`src/rtl/op_dispatch_queue.sv`:
```
// FIFO-buffered op dispatcher. Each op goes to one of NUM_CH handlers, runs the
// trigger/rdy/done handshake with it, and is guarded by a clk_en-paced watchdog.
`timescale 1ns/1ps
module op_dispatch_queue #(
  parameter int OP_BITS        = 64,
  parameter int NUM_CH         = 4,
  parameter int CH_IDX_LSB     = 0,
  parameter int CH_IDX_BITS    = 4,
  parameter int DEPTH          = 8,
  parameter int TIMEOUT_CYCLES = 65535,
  parameter int CNT_BITS       = 16
) (
  input  logic                      clk,
  input  logic                      reset,
  input  logic                      clk_en,
  input  logic [OP_BITS-1:0]        op_in,
  input  logic                      op_valid,
  output logic                      op_ready,
  input  logic                      flush,
  output logic [OP_BITS-1:0]        ch_op,
  output logic [NUM_CH-1:0]         ch_trigger,
  input  logic [NUM_CH-1:0]         ch_rdy,
  input  logic [NUM_CH-1:0]         ch_done,
  output logic                      op_done,
  output logic                      err_bad_ch,
  output logic                      err_timeout,
  output logic                      idle,
  output logic [$clog2(DEPTH):0]    level,
  output logic [CNT_BITS-1:0]       ops_completed
);

  localparam int PTR_BITS = $clog2(DEPTH);
  localparam int LVL_BITS = PTR_BITS + 1;
  localparam int WD_BITS  = (TIMEOUT_CYCLES > 1) ? $clog2(TIMEOUT_CYCLES + 1) : 1;

  typedef enum logic [1:0] {IDLE, WAIT_RDY, WAIT_DONE} state_t;

  state_t               state_q, state_d;
  logic [OP_BITS-1:0]   mem [DEPTH];
  logic [PTR_BITS-1:0]  wr_ptr, rd_ptr;
  logic [LVL_BITS-1:0]  level_q;
  logic [WD_BITS-1:0]   wd_q, wd_d;
  logic [NUM_CH-1:0]    mask_q, head_mask, trig_d;
  logic [OP_BITS-1:0]   head_op;
  logic [CH_IDX_BITS-1:0] head_idx;
  logic                 head_bad;
  logic                 push, pop;
  logic                 done_d, bad_d, to_d, cnt_inc;

  assign op_ready  = (level_q != LVL_BITS'(DEPTH));
  assign level     = level_q;
  assign idle      = (level_q == '0) && (state_q == IDLE);
  assign push      = op_valid && op_ready && !flush;

  // The head entry is decoded before the pop so a bad index retires on the very next cycle.
  assign head_op   = mem[rd_ptr];
  assign head_idx  = head_op[CH_IDX_LSB +: CH_IDX_BITS];
  assign head_bad  = 32'(head_idx) >= NUM_CH;
  assign head_mask = NUM_CH'(1) << head_idx;

  // NOTE: every output of this block gets a default first, so no path leaves a latch.
  always_comb begin
    state_d = state_q;
    wd_d    = wd_q;
    trig_d  = '0;
    done_d  = 1'b0;
    bad_d   = 1'b0;
    to_d    = 1'b0;
    cnt_inc = 1'b0;
    pop     = 1'b0;
    if (flush) begin
      state_d = IDLE;
      wd_d    = '0;
    end else if (clk_en) begin
      unique case (state_q)
        IDLE: begin
          if (level_q != '0) begin
            pop = 1'b1;
            if (head_bad) begin
              done_d = 1'b1;
              bad_d  = 1'b1;
            end else begin
              state_d = WAIT_RDY;
            end
          end
        end
        WAIT_RDY: begin
          if (|(ch_rdy & mask_q)) begin
            trig_d  = mask_q;
            wd_d    = '0;
            state_d = WAIT_DONE;
          end
        end
        WAIT_DONE: begin
          // Completion is tested first so a done on the timeout tick still counts.
          if (|(ch_done & mask_q)) begin
            done_d  = 1'b1;
            cnt_inc = 1'b1;
            state_d = IDLE;
          end else begin
            wd_d = wd_q + 1'b1;
            if (TIMEOUT_CYCLES != 0 && wd_d == WD_BITS'(TIMEOUT_CYCLES)) begin
              done_d  = 1'b1;
              to_d    = 1'b1;
              state_d = IDLE;
            end
          end
        end
        default: state_d = IDLE;
      endcase
    end
  end

  // NOTE: state registers use non-blocking assignments so every flop samples pre-edge values.
  always_ff @(posedge clk or negedge reset) begin
    if (!reset) begin
      state_q       <= IDLE;
      wr_ptr        <= '0;
      rd_ptr        <= '0;
      level_q       <= '0;
      wd_q          <= '0;
      mask_q        <= '0;
      ch_op         <= '0;
      ch_trigger    <= '0;
      op_done       <= 1'b0;
      err_bad_ch    <= 1'b0;
      err_timeout   <= 1'b0;
      ops_completed <= '0;
    end else begin
      state_q     <= state_d;
      wd_q        <= wd_d;
      ch_trigger  <= trig_d;
      op_done     <= done_d;
      err_bad_ch  <= bad_d;
      err_timeout <= to_d;
      if (cnt_inc) ops_completed <= ops_completed + 1'b1;
      if (flush) begin
        wr_ptr  <= '0;
        rd_ptr  <= '0;
        level_q <= '0;
      end else begin
        if (push) wr_ptr <= wr_ptr + 1'b1;
        if (pop) begin
          rd_ptr <= rd_ptr + 1'b1;
          ch_op  <= head_op;
          mask_q <= head_mask;
        end
        if (push && !pop)      level_q <= level_q + 1'b1;
        else if (pop && !push) level_q <= level_q - 1'b1;
      end
    end
  end

  // NOTE: FIFO storage is left unreset; the pointers and level alone decide what is valid.
  always_ff @(posedge clk) begin
    if (push) mem[wr_ptr] <= op_in;
  end

endmodule
```
`config.mk`:
```
export PLATFORM = ihp-sg13g2
export DESIGN_NAME = op_dispatch_queue
export DESIGN_NICKNAME = d
export VERILOG_FILES = /design/src/rtl/op_dispatch_queue.sv
export SDC_FILE = /design/constraint.sdc
export NUM_CORES = 1
export LEC_CHECK = 0
export ABC_AREA = 1
export BUFFER_PORTS_ARGS = -buffer_cell sg13g2_buf_2
export CAP_MARGIN = 20
export CORE_UTILIZATION = 45
export DETAILED_ROUTE_END_ITERATION = 12
export PLACE_DENSITY = 0.64
export SLEW_MARGIN = 25
export SYNTH_ARGS = -nofsm -noshare
export SYNTH_HDL_FRONTEND = slang
export SYNTH_SLANG_ARGS = --single-unit
```
`constraint.sdc`:
```
create_clock -name clk -period 3.1 [get_ports clk]
set_clock_uncertainty 0.1 [all_clocks]
set_input_delay 0.31 -clock clk [delete_from_list [all_inputs] [get_ports clk]]
set_output_delay 0.31 -clock clk [all_outputs]
set_load 0.005 [all_outputs]
```
==> metrics.yaml, run 1 <==
start_util_pct: 45.4
first_global_vias: 23300
drt-total-wl_um: 102000
drt_iter0_drc: 984
r2r_cells: 9
synth_top_area_share_pct: 59.7
p_seq_share_pct: 58.2
tritoncts: "done"
via_count: 22700
powerDensity_nw_per_um2: 387
fin_ws_ns: 1.01
portBuffers: 169
power.switching_mw: 4.76
well_tap_count: 0
antenna_found_initial: 0
fmax_mhz: 479
pre_cts_ws_ns: 0.968
drtPass1Iterations: 5
yosysMostFrequentCell: "o21ai_1"
hold_slack_ns: 0.0933
routabilityCongestion: 0.477
hold_buffers: 0
crit_fanout: 8
ant_nets: 0
start_kind: "register"
numCtsBuffers: 96
p_leak_nw: 3560
synth_area_leaders: "dfrbpq_1 (60%), o21ai_1 (12%), nand2_1 (8.9%)"
cts_resized: 0
clk_pin_slew_ns: 0.02
ys_types: 29
clk_latency_ns: 0.34
die-area_um2: 140000
p_int_mw: 19.3
syn_avg_cell_area_um2: 16.6
fp.dieH_um: 374
area.growth.synth_to_final_pct: 19.8
p_sw_share_pct: 19.8
grt_max_degree: 17
cts.path.max_buffers: 3
core_area_um2: 114000
whs_path_depth: 2
grt_pass1_wl_um: 157000
slew_violations: 0
min_path_type: "input pin to register"
syn_inst: 3117
synth_largest_area_cell: "dfrbpq_1"
maxCapViolations: 0
cts-root-buf: "buf_16"
path_class: "register to register"
final_nets: 4083
timing.setup.tns_ns: 0
final_cells: 4006
end_kind: "register"
min_period_ns: 2.09
rsz0062_at_grt: "false"
dpl_cell_area_um2: 57600
grtUsageTotal_pct: 9.33
synth_common_cells: "o21ai_1 (662), nand2_1 (632), dfrbpq_1 (631)"
place_hpwl_um: 76500
overflow: 0
place_inst: 3908
setup_viol: 0
violations: "fanout limit"
drive_gt1_share_pct: 8.01
clockPowerShare_pct: 28.9
worstMarginPinSlew_ns: 0.517
ys_seq_area_share_pct: 59.7
drv_fanout: 1
cts.htree.levels: 4
boundaryPins: 170
peakVddDrop_mv: 11.2
synth_seq_cells: 631
maxSlewHeadroom_pct: 79.4
postCtsSetupBuffers: 0
outcome: "complete, but fails checks"
hold_violations: 0
yosysWarnings: 1
p_comb_share_pct: 12.9
std_cell_rows: 89
worstPathArrival_ns: 2.19
drc: 0
fin_crit_sh_pct: 67.3
clkSinkCount: 631
netlist_area_um2: 51800
crit_required_ns: 3.21
fin_area_um2: 62000
antenna_cells: 0
synth_flop_cell: "dfrbpq_1"
wl_per_cell_um: 25.4
via_per_inst: 5.67
fp.dieW_um: 374
-- sequential cells by signal, summed over array words and instances, names as in the netlist --
signal / count
level: 4
ops_completed: 16
ch_op: 64
mem: 512
mask_q: 4
wr_ptr: 3
rd_ptr: 3
err_bad_ch: 1
ch_trigger: 4
err_timeout: 1
op_done: 1
state_q: 2
wd_q: 16
-- layout by cell type, fill, tap and decap left out --
| cell type | count |
|---|---|
| o21ai_1 | 662 |
| tiehi | 512 |
| nand2_2 | 16 |
| buf_2 | 182 |
| buf_4 | 3 |
| nand2b_1 | 202 |
| dfrbpq_1 | 631 |
| nand2_1 | 632 |
| xor2_1 | 5 |
| nor2b_1 | 1 |
| inv_2 | 3 |
| nand3b_1 | 1 |
| a221oi_1 | 32 |
| nor2_2 | 10 |
| a22oi_1 | 32 |
| inv_4 | 1 |
| buf_1 | 327 |
| nor2b_2 | 4 |
| buf_16 | 97 |
| nor3_1 | 10 |
| nor2_1 | 60 |
| nor4_1 | 1 |
| xnor2_1 | 14 |
| a21oi_1 | 99 |
| nand4_1 | 3 |
| inv_1 | 188 |
| nand3_1 | 270 |
| nor3_2 | 5 |
| and2_1 | 3 |
-- stage by stage --
| step | power [mW] | util [%] |
|---|---|---|
| after floorplan | 16.0 | - |
| after global placement | 17.1 | 50.6 |
| after detailed placement | 17.2 | 50.6 |
| after CTS | 24.1 | 54.4 |
| after global routing | 25.0 | 54.4 |
| final | 24.0 | 54.4 |
-- layer usage --
layer	up-vias	part of all wire (%)	GRT usage [%]	wire length, um
Metal1	12200	-	-	-
Metal2	10300	52	21.9	52800
Metal3	303	46	15.9	46700
Metal4	2	2.1	0.0180	2090
Metal5	-	0.011	0	11
-- power groups by stage --
stage	registers [mW]	logic, mW	clock network, mW
finish	14.0	3.10	6.95
global route	14.1	3.55	7.29
CTS	14.0	3.13	7.00
detailed placement	14.1	3.11	0
global placement	14.1	3.05	0
floorplan	13.9	2.13	0
-- worst max-delay path, cell delays in order, from the launching register on --
cell and delay [ns]:
dfrbpq_1 0.22, inv_1 0.15, nor2_1 0.30, buf_1 0.32, buf_1 0.24, buf_1 0.23
a221oi_1 0.13, o21ai_1 0.11, nand3_1 0.11, o21ai_1 0.05
-- cell families (layout without fill, tap and decap cells) --
kind of cell | count (synthesis) | count (layout) | share of synthesized area (%)
simple gates | 1218 | 1218 | 19.1
compound gates | 825 | 825 | 14.9
flops | 631 | 631 | 59.7
buf+inv | 423 | 801 | 5.76
xor+xnor | 19 | 19 | 0.532
other cells | 1 | 512 | 0.0140
-- cell type report --
cell class              count  area, um2
clock inverters             1       5.44
tie cells                 512       3720
multi-input cells        2062      17900
inverters                 191       1050
repair buffers            512       4070
flip-flops and latches    631      30900
fillers                  6362      52000
clock buffers              97       4400
-- worst paths after layout --
check	from	endpoint	slack, ns
max in group asynchronous	reset	ch_op[3]	2.04
max	rd_ptr[1]	ch_op[15]	1.01
min	flush	rd_ptr[0]	0.09
max reg2reg	rd_ptr[1]	ch_op[15]	1.01
min reg2reg	ops_completed[15]	ops_completed[15]	0.18
min in group asynchronous	reset	ch_op[60]	0.23
(Power assumes the default switching activity.)
==> run 2: changes to the inputs <==
--- a/config.mk
+++ b/config.mk
@@ -5,12 +5,12 @@
 export SDC_FILE = /design/constraint.sdc
 export NUM_CORES = 1
 export LEC_CHECK = 0
-export ABC_AREA = 1
+export ABC_AREA = 0
 export BUFFER_PORTS_ARGS = -buffer_cell sg13g2_buf_2
 export CAP_MARGIN = 20
 export CORE_UTILIZATION = 45
 export DETAILED_ROUTE_END_ITERATION = 12
-export PLACE_DENSITY = 0.64
+export PLACE_DENSITY = 0.67
 export SLEW_MARGIN = 25
 export SYNTH_ARGS = -nofsm -noshare
 export SYNTH_HDL_FRONTEND = slang
==> constraint.sdc (replaced) <==
create_clock -name clk -period 1.9 [get_ports clk]
set_clock_uncertainty 0.1 [all_clocks]
set_input_delay 0.19 -clock clk [delete_from_list [all_inputs] [get_ports clk]]
set_output_delay 0.19 -clock clk [all_outputs]
set_load 0.005 [all_outputs]
==> metrics.yaml, run 2 <==
wl_per_cell_um: 31.8  # +25%
clkSinkCount: 631  # unchanged
ant_nets: 0  # unchanged
via_count: 17200  # -24%
maxCapViolations: 0  # unchanged
power.switching_mw: 6.52  # +37%
setup_viol: 0  # unchanged
peakVddDrop_mv: 9.35  # -17%
ys_seq_area_share_pct: 57.9  # -1.8 points
well_tap_count: 0  # unchanged
mostFrequentLayoutCells: "dfrbpq_1 (631), mux2_1 (515), tiehi (512), buf_2 (226), buf_1 (159)"
cts-root-buf: "buf_16"
first_global_vias: 19000  # -18%
die-area_um2: 144000  # +2.8%
grt_pass1_wl_um: 140000  # -10%
synth-compound-area-share_pct: 3.30  # -12 points
min_period_ns: 1.77
place_inst: 2712  # -31%
end_kind: "register"
boundaryPins: 170  # unchanged
synth_top_area_share_pct: 57.9  # -1.8 points
start_kind: "input pin"
fin_ws_ns: 0.130  # -0.884 ns
clockPowerShare_pct: 30.0  # +1.1 points
overflow: 0  # unchanged
slew_violations: 0  # unchanged
synth_flop_cell: "dfrbpq_1"
via_per_inst: 5.97  # +5.2%
dpl_cell_area_um2: 57200  # -0.80%
synth_seq_cells: 631  # unchanged
final_nets: 2953  # -28%
outcome: "complete, but fails checks"
finalPower_mw: 37.6  # +57%
fin_crit_sh_pct: 93.1
ys_types: 40  # +38%
busiest_layer: "Metal2"
drtPass1Iterations: 4  # -1
tritoncts: "done"
grt_use_metal4_pct: 0  # -0.018 points
drive_gt1_share_pct: 12.4  # +4.4 points
fmax_mhz: 565
drc: 0  # unchanged
fp.dieW_um: 380  # +1.4%
synthXorXnorAreaFrac_pct: 0.652  # +0.12 points
std_cell_rows: 90  # +1.1%
p_leak_nw: 3860  # +8.6%
yosys.area_share.simple_pct: 4.84  # -14 points
antenna_found_initial: 1  # +1
metal3_usage_pct: 13.5  # -2.4 points
drt_iter0_drc: 640  # -35%
postCtsSetupBuffers: 0  # unchanged
drt-total-wl_um: 91400  # -10%
p_sw_share_pct: 17.3  # -2.5 points
worstMarginPinSlew_ns: 0.381  # -0.136 ns
antenna_cells: 0  # unchanged
synthMuxAreaShare_pct: 26.7  # +27 points
yosysWarnings: 1  # unchanged
worstPathArrival_ns: 1.89  # -0.30 ns
grt_max_degree: 17  # unchanged
min_path_type: "input pin to register"
pre_cts_ws_ns: 0.101  # -0.868 ns
clk_pin_slew_ns: 0.02  # about the same
crit_required_ns: 2.02  # -1.19 ns
syn_inst: 2032  # -35%
syn_avg_cell_area_um2: 26.3  # +58%
hold_violations: 0  # unchanged
drv_fanout: 1  # unchanged
yosysMostFrequentCell: "dfrbpq_1"
largestRegisters: "mem (512), ch_op (64)"
core_area_um2: 117000  # +2.7%
largest_reg_flops: 512  # unchanged
fin_area_um2: 62700  # +1.0%
maxSlewHeadroom_pct: 84.8  # +5.4 points
violations: "fanout limit"
numCtsBuffers: 96  # unchanged
synth_common_cells: "dfrbpq_1 (631), mux2_1 (515), a21oi_1 (150)"
path_class: "input pin to register"
synth_area_leaders: "dfrbpq_1 (58%), mux2_1 (17%), mux4_1 (9.2%)"
grtUsageTotal_pct: 8.27  # -1.1 points
crit_fanout: 8  # unchanged
clk_latency_ns: 0.34  # about the same
final_util_pct: 53.5  # -0.90 points
area.growth.synth_to_final_pct: 17.3
timing.setup.tns_ns: 0  # unchanged
p_comb_share_pct: 12.4  # -0.5 points
p_seq_share_pct: 57.6  # -0.6 points
p_int_mw: 31.1  # +61%
start_util_pct: 45.6  # +0.19 points
routabilityCongestion: 0.471  # -1.4%
final_common_cell: "dfrbpq_1"
powerDensity_nw_per_um2: 600  # +55%
place_hpwl_um: 68200  # -11%
hold_slack_ns: 0.0553  # -0.0380 ns
cts.path.max_buffers: 3  # unchanged
rsz0062_at_grt: "false"
top_register: "mem"
cts.htree.levels: 4  # unchanged
synth_largest_area_cell: "dfrbpq_1"
portBuffers: 169  # unchanged
netlist_area_um2: 53400  # +3.1%
final_cells: 2876  # -28%
fp.dieH_um: 380  # +1.4%
synth_comb_area_leader: "multiplexers"
grt_use_metal2_pct: 20.1  # -1.8 points
-- run 2: layout make-up --
class                      count  area (um2)
multi-input combinational   1143       19000
sequential                   631       30900
tie                          512        3720
timing repair buffer         466        4540
clock inverter                 1        5.44
inverter                      26         142
fill                        5954       54400
clock buffer                  97        4400
-- run 2: repair_timing --
item	in CTS	in global routing
setup endpoints to repair	0	12
endpoints found under the hold margin	492	0
hold buffers	66	0
resized for setup	0	1
-- run 2: final timing paths --
| kind | slack, ns | cells past startpoint | from | endpoint |
|---|---|---|---|---|
| worst max register to register | 0.19 | 7 | level[1] | mem[0][46] |
| worst min-delay path | 0.06 | 4 | flush | state_q[1] |
| min in group asynchronous | 0.17 | 2 | reset | ch_op[19] |
| max in group asynchronous | 1.07 | 3 | reset | ch_op[42] |
| worst max-delay path | 0.13 | 9 | op_valid | mem[0][46] |
| worst min register to register | 0.18 | 1 | ops_completed[15] | ops_completed[15] |
-- run 2: cell families after synthesis --
family	after synthesis
mux	644
flops	631
buf+inv	257
compound gates	190
xor+xnor	24
other cells	1
simple gates	285
-- run 2: worst max-delay path, stage by stage --
cell and delay [ns]:
dlygate4sd3_1 0.34, buf_2 0.13, inv_1 0.09, a21oi_2 0.18
nand2b_2 0.12, nor4_2 0.15, buf_2 0.21, buf_1 0.25
mux2_1 0.21
-- run 2: metal layers --
metal	routed length [um]	up-vias
Metal4	666	2
Metal3	40800	150
Metal2	49900	7937
Metal1	-	9073
Metal5	4	-
-- run 2: power by group through the flow --
stage	Clock [mW]	Combinational, mW	Sequential [mW]
floorplan	0	3.37	21.5
global placement	0	4.54	21.7
detailed placement	0	4.60	21.8
CTS	11.4	4.72	21.7
global route	11.9	5.13	21.8
finish	11.3	4.67	21.7
==> run 3: changes to the inputs <==
--- a/config.mk
+++ b/config.mk
@@ -9,8 +9,11 @@
 export BUFFER_PORTS_ARGS = -buffer_cell sg13g2_buf_2
 export CAP_MARGIN = 20
 export CORE_UTILIZATION = 45
+export CTS_CLUSTER_SIZE = 5
 export DETAILED_ROUTE_END_ITERATION = 12
 export PLACE_DENSITY = 0.67
+export RECOVER_POWER = 50
+export SKIP_LAST_GASP = 1
 export SLEW_MARGIN = 25
 export SYNTH_ARGS = -nofsm -noshare
 export SYNTH_HDL_FRONTEND = slang
==> metrics.yaml, run 3 (same netlist as run 2, synthesis figures left out) <==
outcome: "complete, but fails checks"
violations: "fanout limit"
largest_reg_flops: 512  # unchanged
cts-root-buf: "buf_16"
finalPower_mw: 45.0  # +20%
hold_violations: 0  # unchanged
start_kind: "register"
wl_per_cell_um: 31.7  # -0.14%
dr_wl_metal3_um: 41800  # +2.5%
fp.dieH_um: 380  # unchanged
nFillCells: 5671  # -4.8%
grt_max_degree: 17  # unchanged
ant_nets: 0  # unchanged
r2r_cells: 7  # unchanged
worstPathArrival_ns: 1.91  # +0.02 ns
final_common_cell: "dfrbpq_1"
drt_iter0_drc: 732  # +14%
die-area_um2: 144000  # unchanged
wl_metal4_um: 780  # +17%
cp-startpoint: "mask_q[0]"
maxCapViolations: 0  # unchanged
boundaryPins: 170  # unchanged
worst_r2r_endpoint: "state_q[0]"
min_path_type: "input pin to register"
drtPass1Iterations: 4  # unchanged
clkSinkCount: 631  # unchanged
overflow: 0  # unchanged
antenna_cells: 0  # unchanged
slew_violations: 0  # unchanged
well_tap_count: 0  # unchanged
grtUsageTotal_pct: 8.49  # +0.23 points
place_inst: 2712  # unchanged
worstMarginPinSlew_ns: 0.436  # +0.0549 ns
maxSlewHeadroom_pct: 82.6  # -2.2 points
numCtsBuffers: 176  # +83%
final_util_pct: 56.7  # +3.2 points
p_leak_nw: 3740  # -3.2%
fp.dieW_um: 380  # unchanged
largestRegisters: "mem (512), ch_op (64)"
crit_required_ns: 2.09  # +0.07 ns
hold_slack_ns: 0.168  # +0.112 ns
crit_fanout: 4  # -4
drive_gt1_share_pct: 14.3  # +2.0 points
start_util_pct: 45.6  # unchanged
via_per_inst: 5.92  # -0.74%
antenna_found_initial: 1  # unchanged
area.growth.synth_to_final_pct: 24.3
cp-endpoint: "state_q[0]"
place_hpwl_um: 68200  # unchanged
final_nets: 3042  # +3.0%
clk_latency_ns: 0.41  # +0.07 ns
peakVddDrop_mv: 17.9  # +91%
r2r-start: "mask_q[0]"
rsz0062_at_grt: "true"
drt-total-wl_um: 94100  # +3.0%
mostFrequentLayoutCells: "dfrbpq_1 (631), mux2_1 (515), tiehi (512), buf_2 (214), buf_16 (177)"
end_kind: "register"
path_class: "register to register"
top_register: "mem"
min_period_ns: 1.72  # -0.0516 ns
clk_pin_slew_ns: 0.02  # about the same
via_count: 17600  # +2.4%
grt_pass1_wl_um: 144000  # +2.5%
portBuffers: 169  # unchanged
final_cells: 2966  # +3.1%
std_cell_rows: 90  # unchanged
powerDensity_nw_per_um2: 678  # +13%
cts.htree.levels: 5  # +1
whs_path_depth: 4  # unchanged
fin_crit_sh_pct: 90.4  # -2.7 points
wl_metal2_um: 51500  # +3.2%
drv_fanout: 1  # unchanged
drc: 0  # unchanged
routabilityCongestion: 0.471  # unchanged
reg2reg_slack_ns: 0.18  # about the same
tritoncts: "done"
core_area_um2: 117000  # unchanged
setup_viol: 0  # unchanged
first_global_vias: 19500  # +2.5%
cts.path.max_buffers: 4  # +1
fmax_mhz: 582  # +3.0%
-- run 3: cell type report --
type / instances / area [um2] / share of cell area (%)
clock buffers: 178 / 8050 / 12.1
clock inverters: 1 / 5.44 / 0.00820
inverters: 26 / 142 / 0.213
multi-input cells: 1143 / 18900 / 28.5
flip-flops and latches: 631 / 30900 / 46.6
tie cells: 512 / 3720 / 5.60
repair buffers: 475 / 4630 / 6.97
-- run 3: report_power, final --
group | switching, mW | internal [mW]
Clock | 5.08 | 13.6
Sequential | 0.777 | 20.9
Combinational | 1.89 | 2.79
Total | 7.75 | 37.3
-- run 3: through the flow --
stage | setup TNS [ns] | setup slack (ns) | area, um2
detailed placement | 0 | 0.101 | 57200
CTS | 0 | 0.0687 | 66300
floorplan | 0 | 0.496 | 57100
global route | -0.00574 | -0.00266 | 66400
finish | 0 | 0.182 | 66400
global placement | 0 | 0.113 | 57200
-- run 3: worst min-delay path by stage --
| stage | startpoint | endpoint | slack (ns) |
|---|---|---|---|
| after global routing | ch_done[3] | err_timeout | 0.06 |
| after detailed placement | ops_completed[15] | ops_completed[15] | 0.18 |
| after global placement | ops_completed[15] | ops_completed[15] | 0.17 |
| after CTS | ch_rdy[0] | state_q[0] | 0.02 |
| final | ch_done[3] | err_timeout | 0.17 |
| after floorplan | ops_completed[15] | ops_completed[15] | 0.17 |
-- run 3: metal layers --
layer	GRT usage [%]	part of all wire [%]	vias up
Metal1	-	-	9272
Metal2	20.5	55	8141
Metal3	14.0	44	151
Metal4	0.00872	0.83	4
Metal5	0	0.0096	-
-- run 3: what timing repair did --
item / 4_1_cts / 5_1_grt
gates resized for setup: 0 / 6
setup buffers: 0 / 5
setup endpoints to repair: 0 / 98
hold endpoints to repair: 516 / 1
hold buffers: 67 / 3
-- run 3: critical path: stages (launching register included) --
cell and delay, ns:
dfrbpq_1 0.21, a22oi_1 0.15, dlygate4sd3_1 0.43, nand2_1 0.05, dlygate4sd3_1 0.39, o21ai_1 0.10, nand3_1 0.11, nand2_1 0.05
